[config.mk]
export PLATFORM = asap7
export DESIGN_NAME = b2bd_seq_flat
export DESIGN_NICKNAME = d
export VERILOG_FILES = /design/src/rtl/b2bd_pkg.sv /design/src/rtl/b2bd_seq_if.sv /design/src/rtl/b2bd_dig_adj.sv /design/src/rtl/b2bd_seq.sv /design/src/flat_wrapper.sv
export SDC_FILE = /design/constraint.sdc
export NUM_CORES = 1
export LEC_CHECK = 0
export ABC_AREA = 1
export BUFFER_PORTS_ARGS = -buffer_cell BUFx2_ASAP7_75t_R
export CAP_MARGIN = 0
export CORE_ASPECT_RATIO = 0.9
export CORE_MARGIN = 1
export CORE_UTILIZATION = 53
export CORNER = TC
export CTS_BUF_LIST = BUFx2_ASAP7_75t_R
export DETAILED_ROUTE_END_ITERATION = 8
export GPL_TIMING_DRIVEN = 0
export PLACE_DENSITY = 0.77
export SKIP_LAST_GASP = 1
export SLEW_MARGIN = 40
export SYNTH_ARGS = -nofsm -noshare
export SYNTH_HDL_FRONTEND = slang
export SYNTH_HIERARCHICAL = 1
export SYNTH_MINIMUM_KEEP_SIZE = 0
export SYNTH_SLANG_ARGS = --single-unit
[constraint.sdc]
# times in ps, capacitances in fF
create_clock -name clk -period 200 [get_ports clk]
set_input_delay 10 -clock clk [delete_from_list [all_inputs] [get_ports clk]]
set_output_delay 10 -clock clk [all_outputs]
set_load 2 [all_outputs]
[src/rtl/b2bd_pkg.sv]
// Shared types and constants for the iterative binary-to-BCD converter.
// Latency: none (types, constants and an elaboration-time helper only).
// Backpressure: not applicable.
// Contents: state_t FSM encoding, add-3 constants, digits_min() legality helper.
package b2bd_pkg;

    typedef enum logic [1:0] {
        IDLE  = 2'd0,
        SHIFT = 2'd1,
        DONE  = 2'd2
    } state_t;

    localparam logic [3:0] BCD_ADJ_THRESH = 4'd5;
    localparam logic [3:0] BCD_ADJ_ADD    = 4'd3;

    // Smallest digit count whose decimal range covers 2^bw - 1.
    // 64-bit arithmetic, so valid for bw up to 63.
    function automatic int digits_min(input int bw);
        longint unsigned max_val;
        longint unsigned pow10;
        int              d;
        max_val = (64'd1 << bw) - 64'd1;
        pow10   = 64'd1;
        d       = 0;
        while (pow10 <= max_val) begin
            pow10 = pow10 * 64'd10;
            d     = d + 1;
        end
        return d;
    endfunction

endpackage

[src/rtl/b2bd_seq_if.sv]
// Handshake/result bundle between a requester and b2bd_seq.
// Latency: none (wires only).
// Backpressure: requester may raise start any time; only taken while ready=1.
// Signals: start, bc (request); ready, busy, done, bdc and, with
// B2BD_BLANK_EN defined, blank (response). master = requester, slave = converter.
interface b2bd_seq_if #(
    parameter int BW     = 8,
    parameter int DIGITS = 3
);
    logic                  start;
    logic [BW-1:0]         bc;
    logic                  ready;
    logic                  busy;
    logic                  done;
    logic [4*DIGITS-1:0]   bdc;
`ifdef B2BD_BLANK_EN
    logic [DIGITS-1:0]     blank;

    modport master (output start, bc, input ready, busy, done, bdc, blank);
    modport slave  (input start, bc, output ready, busy, done, bdc, blank);
`else
    modport master (output start, bc, input ready, busy, done, bdc);
    modport slave  (input start, bc, output ready, busy, done, bdc);
`endif
endinterface

[src/rtl/b2bd_dig_adj.sv]
// Double-dabble digit correction: a BCD digit >= 5 gets +3 before the shift.
// Latency: combinational.
// Backpressure: not applicable.
// Ports: digit (4-bit BCD digit), adj (corrected digit).
module b2bd_dig_adj
    import b2bd_pkg::*;
(
    input  logic [3:0] digit,
    output logic [3:0] adj
);
    // A valid digit is <= 9, so the corrected value is <= 12 and never
    // needs a carry into the next digit.
    assign adj = (digit >= BCD_ADJ_THRESH) ? (digit + BCD_ADJ_ADD) : digit;
endmodule

[src/rtl/b2bd_seq.sv]
// Iterative binary-to-BCD converter (shift-and-add-3), one input bit per clock.
// Latency: start taken at edge N -> done pulse and new bdc after edge N+BW+1;
//          one conversion per BW+2 cycles.
// Backpressure: start is honoured only while ready=1; otherwise ignored, not queued.
// Ports: clk, rst (sync, active-high); bus (slave): start, bc -> ready, busy,
// done, bdc. Build macro B2BD_BLANK_EN adds bus.blank, a registered
// leading-zero mask (blank[0] always 0).
module b2bd_seq
    import b2bd_pkg::*;
#(
    parameter int BW     = 8,
    parameter int DIGITS = 3
)(
    input  logic       clk,
    input  logic       rst,
    b2bd_seq_if.slave  bus
);
    localparam int CW = $clog2(BW);
    localparam int SW = 4 * DIGITS;

    generate
        if (BW < 4) begin : g_bw_chk
            $error("b2bd_seq: BW must be at least 4");
        end
        if (DIGITS < digits_min(BW)) begin : g_digits_chk
            $error("b2bd_seq: DIGITS too small to hold 2^BW-1");
        end
    endgenerate

    state_t          state;
    logic [BW-1:0]   bin;
    logic [SW-1:0]   scratch;
    logic [SW-1:0]   adj;
    logic [CW-1:0]   cnt;

    generate
        for (genvar g = 0; g < DIGITS; g++) begin : g_adj
            b2bd_dig_adj u_adj (
                .digit (scratch[4*g +: 4]),
                .adj   (adj[4*g +: 4])
            );
        end
    endgenerate

`ifdef B2BD_BLANK_EN
    // blank[k] is set when digit k and every digit above it are zero.
    logic [DIGITS-1:0] blank_nxt;
    logic              hi_zero;
    always_comb begin
        blank_nxt = '0;
        hi_zero   = 1'b1;
        for (int k = DIGITS - 1; k >= 1; k--) begin
            hi_zero      = hi_zero & (scratch[4*k +: 4] == 4'd0);
            blank_nxt[k] = hi_zero;
        end
    end
`endif

    always_ff @(posedge clk) begin
        if (rst) begin
            state     <= IDLE;
            bin       <= '0;
            scratch   <= '0;
            cnt       <= '0;
            bus.ready <= 1'b1;
            bus.busy  <= 1'b0;
            bus.done  <= 1'b0;
            bus.bdc   <= '0;
`ifdef B2BD_BLANK_EN
            bus.blank <= '0;
`endif
        end else begin
            bus.done <= 1'b0;
            case (state)
                IDLE: begin
                    if (bus.start) begin
                        bin       <= bus.bc;
                        scratch   <= '0;
                        cnt       <= CW'(BW - 1);
                        state     <= SHIFT;
                        bus.ready <= 1'b0;
                        bus.busy  <= 1'b1;
                    end
                end
                SHIFT: begin
                    // Correct digits, then shift {scratch, bin} left by one.
                    scratch <= {adj[SW-2:0], bin[BW-1]};
                    bin     <= {bin[BW-2:0], 1'b0};
                    if (cnt == '0) begin
                        state <= DONE;
                    end else begin
                        cnt <= cnt - 1'b1;
                    end
                end
                DONE: begin
                    bus.bdc   <= scratch;
                    bus.done  <= 1'b1;
                    bus.ready <= 1'b1;
                    bus.busy  <= 1'b0;
                    state     <= IDLE;
`ifdef B2BD_BLANK_EN
                    bus.blank <= blank_nxt;
`endif
                end
                default: begin
                    state     <= IDLE;
                    bus.ready <= 1'b1;
                    bus.busy  <= 1'b0;
                end
            endcase
        end
    end

endmodule
[src/flat_wrapper.sv]
// flat-port wrapper written by rule: the top's interface ports become plain ports
module b2bd_seq_flat import b2bd_pkg::*;
#(
    parameter int BW     = 8,
    parameter int DIGITS = 3
)
  (clk, rst, bus_start, bus_bc, bus_ready, bus_busy, bus_done, bus_bdc);
  b2bd_seq_if #(.BW(BW), .DIGITS(DIGITS)) bus_i ();
  input  logic clk;
  input  logic rst;
  input wire logic [$bits(bus_i.start)-1:0] bus_start;
  input wire logic [$bits(bus_i.bc)-1:0] bus_bc;
  output wire logic [$bits(bus_i.ready)-1:0] bus_ready;
  output wire logic [$bits(bus_i.busy)-1:0] bus_busy;
  output wire logic [$bits(bus_i.done)-1:0] bus_done;
  output wire logic [$bits(bus_i.bdc)-1:0] bus_bdc;
  assign bus_i.start = bus_start;
  assign bus_i.bc = bus_bc;
  assign bus_ready = bus_i.ready;
  assign bus_busy = bus_i.busy;
  assign bus_done = bus_i.done;
  assign bus_bdc = bus_i.bdc;
  b2bd_seq #(.BW(BW), .DIGITS(DIGITS)) u_core (.clk(clk), .rst(rst), .bus(bus_i));
endmodule
; Yosys cells after proc, flatten, opt, wreduce, memory -nomap -nowiden
; Cells that the tools add are included.
[word_totals]
latch_bits = 0
n_memories = 0
mem_bits_rw = 0
output_inout_bits = 15
word_cells = 46
reg_bits = 40
romBits = 0
input_bits = 11
[classes]
order_cmp = 3
eq_ne = 5
div_mod_pow = 0
shifts = 0
bitwise_logic = 1
n_addsub = 4
n_mul = 0
n_mux = 18
reduce_logical = 7
[op_table]
columns = operator, count
row1 = one-hot mux 12 bit (2 select lines), 1
row2 = one-hot mux 8 bit (2 select lines), 1
row3 = ">= comparator 4 x 3 -> 1 bit, second input constant", 3
row4 = 2-to-1 mux 12 bit, 1
row5 = 2-to-1 mux 3 bit, 3
row6 = "adder 4 x 2 -> 4 bit, second input constant", 2
row7 = 2-to-1 mux 4 bit, 2
row8 = 2-to-1 mux 8 bit, 1
row9 = one-hot mux 3 bit (2 select lines), 1
row10 = AND reduction 2 bit, 3
row11 = 2-to-1 mux 2 bit, 2
row12 = "!= test 2 bit, second input constant", 2
row13 = one-hot mux 1 bit (2 select lines), 2
row14 = one-hot mux 2 bit (2 select lines), 1
row15 = "adder 3 x 2 -> 3 bit, second input constant", 1
row16 = zero test 3 bit, 1
row17 = 2-to-1 mux 1 bit, 3
row18 = AND reduction 3 bit, 1
row19 = "subtractor 3 x 1 -> 3 bit, second input constant", 1
row20 = "== test 2 x 1 -> 1 bit, second input constant", 1
row21 = "== test 2 bit, second input constant", 1
row22 = zero test 2 bit, 1
row23 = "!= test 2 x 1 -> 1 bit, second input constant", 1
row24 = nonzero test 2 bit, 1
row25 = NOT 1 bit, 1

; Longest topological paths before layout
; Gate-level depths: netlist (run 1).
[depth]
ltp_word = 3
mapped_depth = 7
ltp_nobuf = 5

; Modules after synthesis
; The synthesis (run 1) kept the hierarchy.
[by_module_without_submodules]
columns = module, seq_area_each_um2, instances, cells_each, area_per_inst_um2
row1 = b2bd_seq, 11.664, 1, 229, 27.892
row2 = b2bd_dig_adj, 0.000, 3, 15, 1.618

; Least setup slack after synthesis (run 1)
; No wires, ideal clock.
[synth_path]
path_kind = reg2reg
from = reg u_core.state[1]
to = reg u_core.bin[5]
setup_slack_ps = -17.2
arrival_time_ps = 196.3
setup_time_ps = 20.9
stages_incl_launch_ff = 7
n_path_buf = 2
t_required_ps = 179.1
period_less_slack_ps = 217.2
cell_sequence = DFFHQNx1 BUFx12f INVx8 AOI21x1 BUFx6f OAI21x1 AOI21x1
[synth_between]
elab_chain_cells = 3
word_cells_on_any_way = 6
cone_classes = 2 x eq/ne / 1 x mux / 3 x reduce/logical
[synth_rtl]
columns = item, line
row1 = "start, declared", b2bd_seq.sv:30  ; state_t state;
row2 = "start signal, assigned", b2bd_seq.sv:61  ; state <= IDLE;
row3 = "start signal, assigned", b2bd_seq.sv:80  ; state <= SHIFT;
row4 = "start signal, assigned", b2bd_seq.sv:90  ; state <= DONE;
row5 = == test 2 x 1 -> 1 bit or zero test 2 bit (tied branches), b2bd_seq.sv:74  ; case (state)
row6 = nonzero test 2 bit (no source line) or != test 2 bit (tied branches), -
row7 = AND reduction 2 bit (no source line), -
row8 = "end signal, assigned", b2bd_seq.sv:77  ; bin <= bus.bc;
row9 = "end signal, assigned", b2bd_seq.sv:88  ; bin <= {bin[BW-2:0], 1'b0};
row10 = "end, declared", b2bd_seq.sv:31  ; logic [BW-1:0] bin;
; Parallel ways exist; a longest one is shown, timed or not.
; A chain may end at the register's enable or synchronous reset.

; Final worst setup path (run 1)
[layout_path]
from = reg u_core.state[1]
to = reg u_core.scratch[9]
[layout_between]
elab_chain_cells = 3
word_cells_on_any_way = 6
cone_classes = 2 x eq/ne / 1 x mux / 3 x reduce/logical
[layout_rtl]
columns = item, line
row1 = == test 2 x 1 -> 1 bit or zero test 2 bit (tied branches), b2bd_seq.sv:74
row2 = nonzero test 2 bit (no source line) or != test 2 bit (tied branches), -
row3 = AND reduction 2 bit (no source line), -
row4 = "end signal, assigned", b2bd_seq.sv:87  ; scratch <= {adj[SW-2:0], bin[BW-1]};
row5 = "end, declared", b2bd_seq.sv:32  ; logic [SW-1:0] scratch;
; Parallel ways exist; a longest one is shown, timed or not.

==> results of run 1 <==
[critical path: stages (launching register included)]
cell      delay (ps)
DFFHQNx1          61
BUFx12            28
INVx8              9
AOI21x1           32
BUFx3             36
NOR2x1            12
AO21x2            26
[final cells by class]
| class | instances | area (µm²) | area share (%) |
|---|---|---|---|
| multi-input cells | 169 | 17.5 | 44.8 |
| flip-flops and latches | 40 | 11.7 | 29.9 |
| repair buffers | 49 | 3.89 | 9.99 |
| inverters | 49 | 2.29 | 5.87 |
| well taps | 54 | 1.57 | 4.04 |
| plain buffers | 15 | 1.52 | 3.89 |
| clock buffers | 7 | 0.510 | 1.31 |
| clock inverters | 1 | 0.0583 | 0.150 |
[repair_timing]
item | 4_1_cts | 5_1_grt
resized for setup | 7 | 5
pin swaps | 5 | 1
gates cloned | 1 | 0
endpoints found under the setup margin | 30 | 20
hold endpoints to repair | 11 | 0
setup buffers | 5 | 4
hold buffers | 14 | 0
[how the worst max path moves through the flow]
stage	end	slack [ps]	depth (start not counted)
final	u_core/scratch[9]	-8	6
after global routing	u_core/scratch[9]	-12	6
after CTS	u_core/scratch[9]	-5	6
after detailed placement	u_core/bin[3]	-37	6
after global placement	u_core/bin[2]	-33	6
after floorplan	u_core/bin[5]	-15	6
[routing by layer]
layer	up-vias	track usage, %	wire length, µm
M7	-	0	0
M6	0	0	0
M5	0	3.00	21
M4	18	1.87	30
M3	78	15.0	278
M2	1217	16.3	234
M1	971	-	-
[power breakdown]
part	leakage [nW]	internal, mW	total, mW	switching (mW)
clock network	0.529	0.0365	0.111	0.0749
logic	26.2	0.0600	0.135	0.0752
registers	8.88	0.256	0.265	0.00875
total	35.6	0.353	0.512	0.159
[registers in the layout, indices dropped and copies added (netlist names)]
register	count
u_core/bus.bdc	12
u_core/scratch	12
u_core/bin	8
u_core/cnt	3
u_core/state	2
u_core/bus.busy	1
u_core/bus.done	1
u_core/bus.ready	1
[stage by stage]
step / setup slack [ps] / cells / instance area (µm²) / hold WS, ps
2_1_floorplan: -15.3 / 273 / 32.5 / 4.71
6_report: -7.97 / 384 / 39.0 / 3.59
4_1_cts: -5.30 / 380 / 38.3 / 2.13
3_5_place_dp: -37.2 / 352 / 35.9 / 31.4
3_3_place_gp: -32.9 / 352 / 35.9 / 32.0
5_1_grt: -12.2 / 384 / 39.0 / 0.167
[placed cells by master, fill, tap and decap left out]
cell type	count
BUFx2	54
INVx1	45
DFFHQNx1	40
NOR2x1	30
NAND2x1	19
AOI21x1	19
AO21x1	19
OAI21x1	17
AND3x1	13
OR3x1	12
BUFx3	10
NOR2x2	8
OA21x2	7
BUFx6f	6
AOI211x1	6
AND2x2	6
AO21x2	5
INVx2	4
XOR2x1	2
BUFx12	1
INVx8	1
OAI22x1	1
NAND3x1	1
NAND2x2	1
XNOR2x2	1
OR2x2	1
AO22x1	1
==> metrics.yaml, run 1 <==
dr_total_vias: 2284
core_um2: 59.8
synth_nets: 284
cts.htree.levels: 2
crit_start: "u_core/state[1]"
fin_nets: 340
fin_crit_sh_pct: 104
clock_path_buffers: 2
critPathLaunchType: "flop"
powerDensity_nw_per_um2: 13100
min_path_type: "input port to flop"
cp.arrival_ps: 261
skew_ps: 4.53
yosys_warnings: 36
hold_path_depth: 5
portBuffers: 25
critical_path_class: "flop to flop"
clk_pin_slew_worst_paths_ps: 35
cts_tree: "done"
tns_ps: -78.3
synth_area_per_cell_um2: 0.119
gp_congestion: 0.538
cts_sinks: 40
drive_gt1_share_pct: 31.8
start_util_pct: 54.4
min_period_ps: 208
leakage_nw: 35.6
antenna_cells: 0
wl_per_cell_um: 1.47
syn_to_final_growth_pct: 19.7
syn-cell-area_um2: 32.6
fmax_mhz: 4810
maxCapViolations: 0
place_hpwl_um: 391
post-route-util_pct: 65.2
endpoint_kind: "flop"
worst_r2r_path_depth: 6
drc_errors: 0
grt_pass1_vias: 2122
drt-pass1-iter-count: 3
ios: 26
finalPower_mw: 0.512
totalWireLength_um: 566
crit_path_max_fanout: 6
rrSetupSlack_ps: -8
setup_viol: 18
cts-root-buf: "BUFx2"
tightest_slew_ps: 71.8
hold_viol: 0
die_h_um: 9.44
rows: 27
worstHoldStart: "bus_bc[6]"
clock_latency_ps: 53
grt_setup_unrepaired: "true"
syn_inst: 273
status: "finished, violations left"
violations: "setup timing"
hold_end: "u_core/bin[6]"
grt_remaining_overflow: 0
worst_slack_ps: -7.97
slew_headroom_pct: 77.6
required_ps: 253
r2r-start: "u_core/state[1]"
grt_max_degree: 12
cts_inserted_buffers: 5
drv_slew: 0
avgViaCountPerCell: 5.95
timing.rr.end: "u_core/scratch[9]"
grt_pass1_wl_um: 922
die_w_um: 10.3
fillers: 328
track_usage_pct: 7.45
final_antenna_net_count: 0
first_iter_violations: 29
vdd_drop_max_mv: 3.28
die-area_um2: 96.9
Note: power is estimated with default switching activity, not from simulation.
==> run 2: changes to the inputs <==
==> constraint.sdc (replaced) <==
# times in ps, capacitances in fF
create_clock -name clk -period 190 [get_ports clk]
set_input_delay 9.5 -clock clk [delete_from_list [all_inputs] [get_ports clk]]
set_output_delay 9.5 -clock clk [all_outputs]
set_load 2 [all_outputs]
==> run 2 against run 1 <==
  * The flow still finishes with violations (setup timing)
  * Clock skew increased by 1.2 ps
  * Die area unchanged
  * Flip-flop and latch count unchanged
  * First-iteration DRC count increased by 21%
  * Worst setup slack got worse by 8.1 ps
  * Fmax increased by 0.91%
  * Routed wire length increased by 1.6%
  * Sequential share of layout area decreased by 0.53 points
  * Worst hold slack got worse by 2.0 ps
  * Combinational power increased by 10%
  * Via count increased by 3.5%
  * Critical path type unchanged
  * Largest power group unchanged
==> metrics.yaml, run 2 (synthesis results as in run 1) <==
antenna_cells: 0  # unchanged
grt_remaining_overflow: 0  # unchanged
hold_path_depth: 5  # unchanged
multi_input_area_um2: 17.5  # about the same
r2r-start: "u_core/state[1]"  # unchanged
cts.htree.levels: 2  # unchanged
violations: "setup timing"  # unchanged
hold_viol: 0  # unchanged
cp.arrival_ps: 259  # was 261 ps
portBuffers: 25  # unchanged
grt_pass1_wl_um: 989  # was 922 µm
worstHoldStart: "bus_bc[1]"  # was bus_bc[6]
tightest_slew_ps: 71.6  # was 71.8 ps
crit_path_max_fanout: 6  # unchanged
final_antenna_net_count: 0  # unchanged
setup_viol: 33  # was 18
first_iter_violations: 35  # was 29
clock_latency_ps: 54  # was 53 ps
p_int_mw: 0.373  # was 0.353 mW
ios: 26  # unchanged
drv_slew: 0  # unchanged
rows: 27  # unchanged
slew_headroom_pct: 77.6  # about the same
critical_path_class: "flop to flop"  # unchanged
seqPwrFrac_pct: 51.0  # was 51.8%
crit_chain: "BUFx12, INVx8, AOI21x1, BUFx3, NOR2x1, AO21x2"  # unchanged
status: "finished, violations left"  # unchanged
dp.cells: 352  # unchanged
drt-pass1-iter-count: 2  # was 3
dr_total_vias: 2365  # was 2284
place_hpwl_um: 389  # was 391 µm
die_h_um: 9.44  # unchanged
min_path_type: "input port to flop"  # unchanged
switchingPower_mw: 0.174  # was 0.159 mW
gp_congestion: 0.511  # was 0.538
critPathLaunchType: "flop"  # unchanged
regArea_um2: 11.7  # unchanged
timing.hold.ws_ps: 1.59  # was 3.59 ps
crit_path_top_delay_cell: "DFFHQNx1"  # unchanged
timing.rr.end: "u_core/scratch[8]"  # was u_core/scratch[9]
p_clk_share_pct: 21.8  # about the same
wl_per_cell_um: 1.47  # about the same
cts-root-buf: "BUFx2"  # unchanged
grt_pass1_vias: 2224  # was 2122
grt_setup_unrepaired: "true"  # unchanged
max_stage_delay_ps: 61  # about the same
track_usage_pct: 7.79  # was 7.45%
cts_inserted_buffers: 5  # unchanged
die-area_um2: 96.9  # unchanged
fin_nets: 346  # was 340
start_util_pct: 54.4  # unchanged
min_period_ps: 206  # was 208 ps
worst_slack_ps: -16.1  # was -7.97 ps
clock_path_buffers: 2  # unchanged
avgViaCountPerCell: 6.06  # was 5.95
syn_to_final_growth_pct: 21.8  # was 19.7%
fillers: 316  # was 328
die_w_um: 10.3  # unchanged
required_ps: 243  # was 253 ps
vdd_drop_max_mv: 3.87  # was 3.28 mV
core_um2: 59.8  # unchanged
final_cells: 390  # was 384
worst_r2r_path_depth: 6  # unchanged
hold_end: "u_core/bin[1]"  # was u_core/bin[6]
fin_crit_sh_pct: 108  # was 104%
grt_max_degree: 13  # was 12
final_common_cell: "BUFx2"  # unchanged
most-common-layout-cells: "55 x BUFx2, 45 x INVx1, 40 x DFFHQNx1, 31 x NOR2x1"  # was 54 x BUFx2, 45 x INVx1, 40 x DFFHQNx1, 30 x NOR2x1
maxCapViolations: 0  # unchanged
cts_sinks: 40  # unchanged
skew_ps: 5.73  # was 4.53 ps
drc_errors: 0  # unchanged
endpoint_kind: "flop"  # unchanged
drive_gt1_share_pct: 33.3  # was 31.8%
fmax_mhz: 4850  # was 4810 MHz
swShare_pct: 31.8  # was 31.0%
clk_pin_slew_worst_paths_ps: 39  # was 35 ps
leakage_nw: 36.8  # was 35.6 nW
power_frac_comb_pct: 27.2  # was 26.4%
totalWireLength_um: 575  # was 566 µm
powerDensity_nw_per_um2: 13800  # was 13100 nW/µm²
cts_tree: "done"  # unchanged
rrSetupSlack_ps: -16  # was -8 ps
largestRegisters: "u_core/bus.bdc: 12 flops, u_core/scratch: 12 flops, u_core/bin: 8 flops"  # unchanged
run 2: worst max-delay path by stage:
stage	from	cells past startpoint	slack, ps	to
after floorplan	u_core/state[1]	6	-25	u_core/bin[5]
after global placement	u_core/state[1]	6	-42	u_core/bin[3]
after detailed placement	u_core/state[1]	6	-47	u_core/bin[3]
after CTS	u_core/state[1]	6	-15	u_core/scratch[8]
after global routing	u_core/state[1]	6	-25	u_core/bin[3]
final	u_core/state[1]	6	-16	u_core/scratch[8]
run 2: worst max-delay path, delay by kind of cell, from the launching register on:
| family | cells | cell delay [ps] |
|---|---|---|
| buf+inv | 3 | 73 |
| flops | 1 | 61 |
| compound gates | 2 | 57 |
| simple gates | 1 | 12 |
run 2: through the flow:
step	TNS (ps)	util [%]	setup WS (ps)	power [mW]	instance area, µm²
after floorplan	-340	-	-25.3	0.392	32.6
after global placement	-621	60.1	-42.0	0.413	36.0
after detailed placement	-701	60.1	-46.6	0.414	36.0
after CTS	-212	65.8	-14.7	0.545	39.4
after global routing	-509	66.3	-24.6	0.562	39.7
final	-259	66.3	-16.1	0.547	39.7
run 2: power groups by stage:
stage                     Combinational, mW  Clock (mW)  Sequential, mW
final                                 0.149       0.119           0.279
after global routing                  0.156       0.127           0.280
after CTS                             0.146       0.120           0.279
after detailed placement              0.123           0           0.290
after global placement                0.122           0           0.290
after floorplan                       0.103           0           0.290
run 2: metal layers:
layer	track usage [%]	wire, µm	vias to the layer above
M6	0	0	0
M1	-	-	983
M5	2.61	21	0
M7	0	0	-
M4	1.51	31	20
M3	15.7	279	106
M2	17.9	243	1256
run 2: timing repair:
item | in CTS | in global routing
hold buffers | 16 | 0
endpoints found under the hold margin | 11 | 0
pin swaps | 3 | 7
cloned | 2 | 0
setup buffers | 11 | 1
endpoints found under the setup margin | 32 | 37
gates resized for setup | 12 | 5
run 2: area by class of cell:
type | count | area share (%)
Multi-Input combinational cell | 169 | 44.2
Clock buffer | 6 | 1.10
Inverter | 49 | 5.84
Sequential cell | 40 | 29.4
Tap cell | 54 | 3.97
Buffer | 15 | 3.97
Timing Repair Buffer | 55 | 11.2
Clock inverter | 2 | 0.331
==> run 3: changes to the inputs <==
==> constraint.sdc (replaced) <==
# times in ps, capacitances in fF
create_clock -name clk -period 170 [get_ports clk]
set_input_delay 8.5 -clock clk [delete_from_list [all_inputs] [get_ports clk]]
set_output_delay 8.5 -clock clk [all_outputs]
set_load 2 [all_outputs]
==> run 3 against run 2 <==
  * The run still ends with setup timing unresolved
  * Sequential power rose by 12%
  * Largest power group unchanged
  * Clock skew fell by 1.5 ps
  * Die area did not move
  * Register-to-register slack got worse by 15 ps
  * Power rose by 8.5%
  * Flip-flop and latch count did not move
  * Worst hold slack improved by 2.7 ps
==> metrics.yaml, run 3 (synthesis results as in run 1) <==
grt_pass1_vias: 2111  # was 2224
crit_start: "u_core/state[1]"  # unchanged
antenna_cells: 0  # unchanged
crit_path_top_delay_cell: "DFFHQNx1"  # unchanged
vdd_drop_max_mv: 3.09  # was 3.87 mV
crit_buf_inv: 3  # unchanged
cts_tree: "done"  # unchanged
clock_latency_ps: 52  # was 54 ps
first_iter_violations: 36  # was 35
required_ps: 209  # was 243 ps
clk_pin_slew_worst_paths_ps: 33  # was 39 ps
endpoint_kind: "flop"  # unchanged
power_frac_comb_pct: 28.3  # was 27.2%
worstHoldStart: "bus_bc[6]"  # was bus_bc[1]
dr_total_vias: 2307  # was 2365
totalWireLength_um: 578  # was 575 µm
tightest_slew_ps: 71.5  # was 71.6 ps
powerDensity_nw_per_um2: 15000  # was 13800 nW/µm²
portBuffers: 25  # unchanged
slew_headroom_pct: 77.6  # about the same
switchingPower_mw: 0.184  # was 0.174 mW
hold_viol: 0  # unchanged
most-common-layout-cells: "49 x BUFx2, 45 x INVx1, 40 x DFFHQNx1, 33 x NOR2x1"  # was 55 x BUFx2, 45 x INVx1, 40 x DFFHQNx1, 31 x NOR2x1
cp_common_cell: "AOI21x1"
grt_max_degree: 11  # was 13
post-route-util_pct: 66.2  # was 66.3%
die_w_um: 10.3  # unchanged
drive_gt1_share_pct: 31.8  # was 33.3%
crit_path_max_fanout: 10  # was 6
swShare_pct: 30.9  # was 31.8%
cts_sinks: 40  # unchanged
grt_remaining_overflow: 0  # unchanged
gp_congestion: 0.532  # was 0.511
final_antenna_net_count: 0  # unchanged
clock_path_buffers: 2  # unchanged
grt_setup_unrepaired: "true"  # unchanged
r2r-start: "u_core/state[1]"  # unchanged
largestRegisters: "u_core/bus.bdc: 12 flops, u_core/scratch: 12 flops, u_core/bin: 8 flops"  # unchanged
cts.htree.levels: 2  # unchanged
cp.arrival_ps: 240  # was 259 ps
critical_path_class: "flop to flop"  # unchanged
fillers: 324  # was 316
min_path_type: "input port to flop"  # unchanged
maxCapViolations: 0  # unchanged
timing.hold.ws_ps: 4.28  # was 1.59 ps
drc_errors: 0  # unchanged
grt_pass1_wl_um: 934  # was 989 µm
die_h_um: 9.44  # unchanged
drv_slew: 0  # unchanged
fin_nets: 346  # unchanged
p_int_mw: 0.410  # was 0.373 mW
min_period_ps: 201  # was 206 ps
wl_per_cell_um: 1.49  # was 1.47 µm
avgViaCountPerCell: 5.96  # was 6.06
skew_ps: 4.19  # was 5.73 ps
max_stage_delay_ps: 59  # was 61 ps
die-area_um2: 96.9  # unchanged
violations: "setup timing"  # unchanged
cts_inserted_buffers: 5  # unchanged
m3_length_um: 270  # was 279 µm
ios: 26  # unchanged
worst_slack_ps: -31.1  # was -16.1 ps
core_um2: 59.8  # unchanged
wl_m2_um: 256  # was 243 µm
status: "finished, violations left"  # unchanged
crit_family: "buffers and inverters"  # unchanged
crit_chain: "BUFx12, INVx8, AOI21x1, BUFx6f, OAI21x1, AOI21x1"  # was BUFx12, INVx8, AOI21x1, BUFx3, NOR2x1, AO21x2
wl_m4_um: 29  # was 31 µm
drt-pass1-iter-count: 2  # unchanged
place_hpwl_um: 385  # was 389 µm
start_util_pct: 54.4  # unchanged
setup_viol: 37  # was 33
seqPwrFrac_pct: 52.7  # was 51.0%
critPathLaunchType: "flop"  # unchanged
leakage_nw: 37.7  # was 36.8 nW
final_common_cell: "BUFx2"  # unchanged
p_clk_share_pct: 19.0  # was 21.8%
fmax_mhz: 4970  # was 4850 MHz
track_usage_pct: 7.50  # was 7.79%
fin_crit_sh_pct: 118  # was 108%
rows: 27  # unchanged
syn_to_final_growth_pct: 21.7  # was 21.8%
cts-root-buf: "BUFx2"  # unchanged
## run 3: cell types whose count changed in the layout (fill, tap and decap cells not counted), sizes merged
cell,change
INV,-2
BUF,-1
## run 3: routing by layer
metal | part of all wire, % | global-route usage [%]
M2 | 44 | 17.6
M4 | 5.0 | 1.75
M5 | 3.6 | 2.74
M6 | 0 | 0
M7 | 0 | 0
M3 | 47 | 14.4
## run 3: worst min-delay path, delay by kind of cell
kind            cells  cell delay, ps
simple gates        1               9
compound gates      2              24
buf+inv             2              32
## run 3: path summary, 6_finish.rpt
check	to	slack (ps)	depth (start not counted)
worst max-delay path	u_core/bin[2]	-31	6
worst max register to register	u_core/bin[2]	-31	6
worst min register to register	u_core/scratch[0]	47	1
worst min-delay path	u_core/bin[6]	4	5
## run 3: timing repair
item                                    4_1_cts  5_1_grt
endpoints found under the setup margin       37       37
gates cloned                                  2        0
hold buffers                                 13        1
setup buffers                                11        4
gates resized for setup                      24        4
pin swaps                                     6       10
endpoints found under the hold margin        10        1
## run 3: power by group through the flow
stage,combinational (mW),clock [mW],sequential (mW)
after global placement,0.137,0,0.324
after detailed placement,0.138,0,0.325
final,0.168,0.113,0.312
after CTS,0.163,0.112,0.313
after global routing,0.175,0.120,0.313
after floorplan,0.115,0,0.324
## run 3: layout make-up
cell class,instances,area [µm²],area share [%]
clock buffers,5,0.365,0.920
multi-input cells,169,17.4,43.8
plain buffers,15,1.79,4.53
flip-flops and latches,40,11.7,29.4
well taps,54,1.57,3.97
repair buffers,55,4.53,11.4
inverters,49,2.33,5.89
## run 3: stage by stage
step	power [mW]	setup TNS [ps]	instances	setup slack [ps]	instance area, µm²
finish	0.593	-870	387	-31.1	39.6
global route	0.608	-1046	387	-36.1	39.6
CTS	0.588	-794	383	-27.8	39.2
detailed placement	0.463	-1342	352	-63.4	36.0
global placement	0.461	-1296	352	-62.2	36.0
floorplan	0.439	-847	273	-44.9	32.6
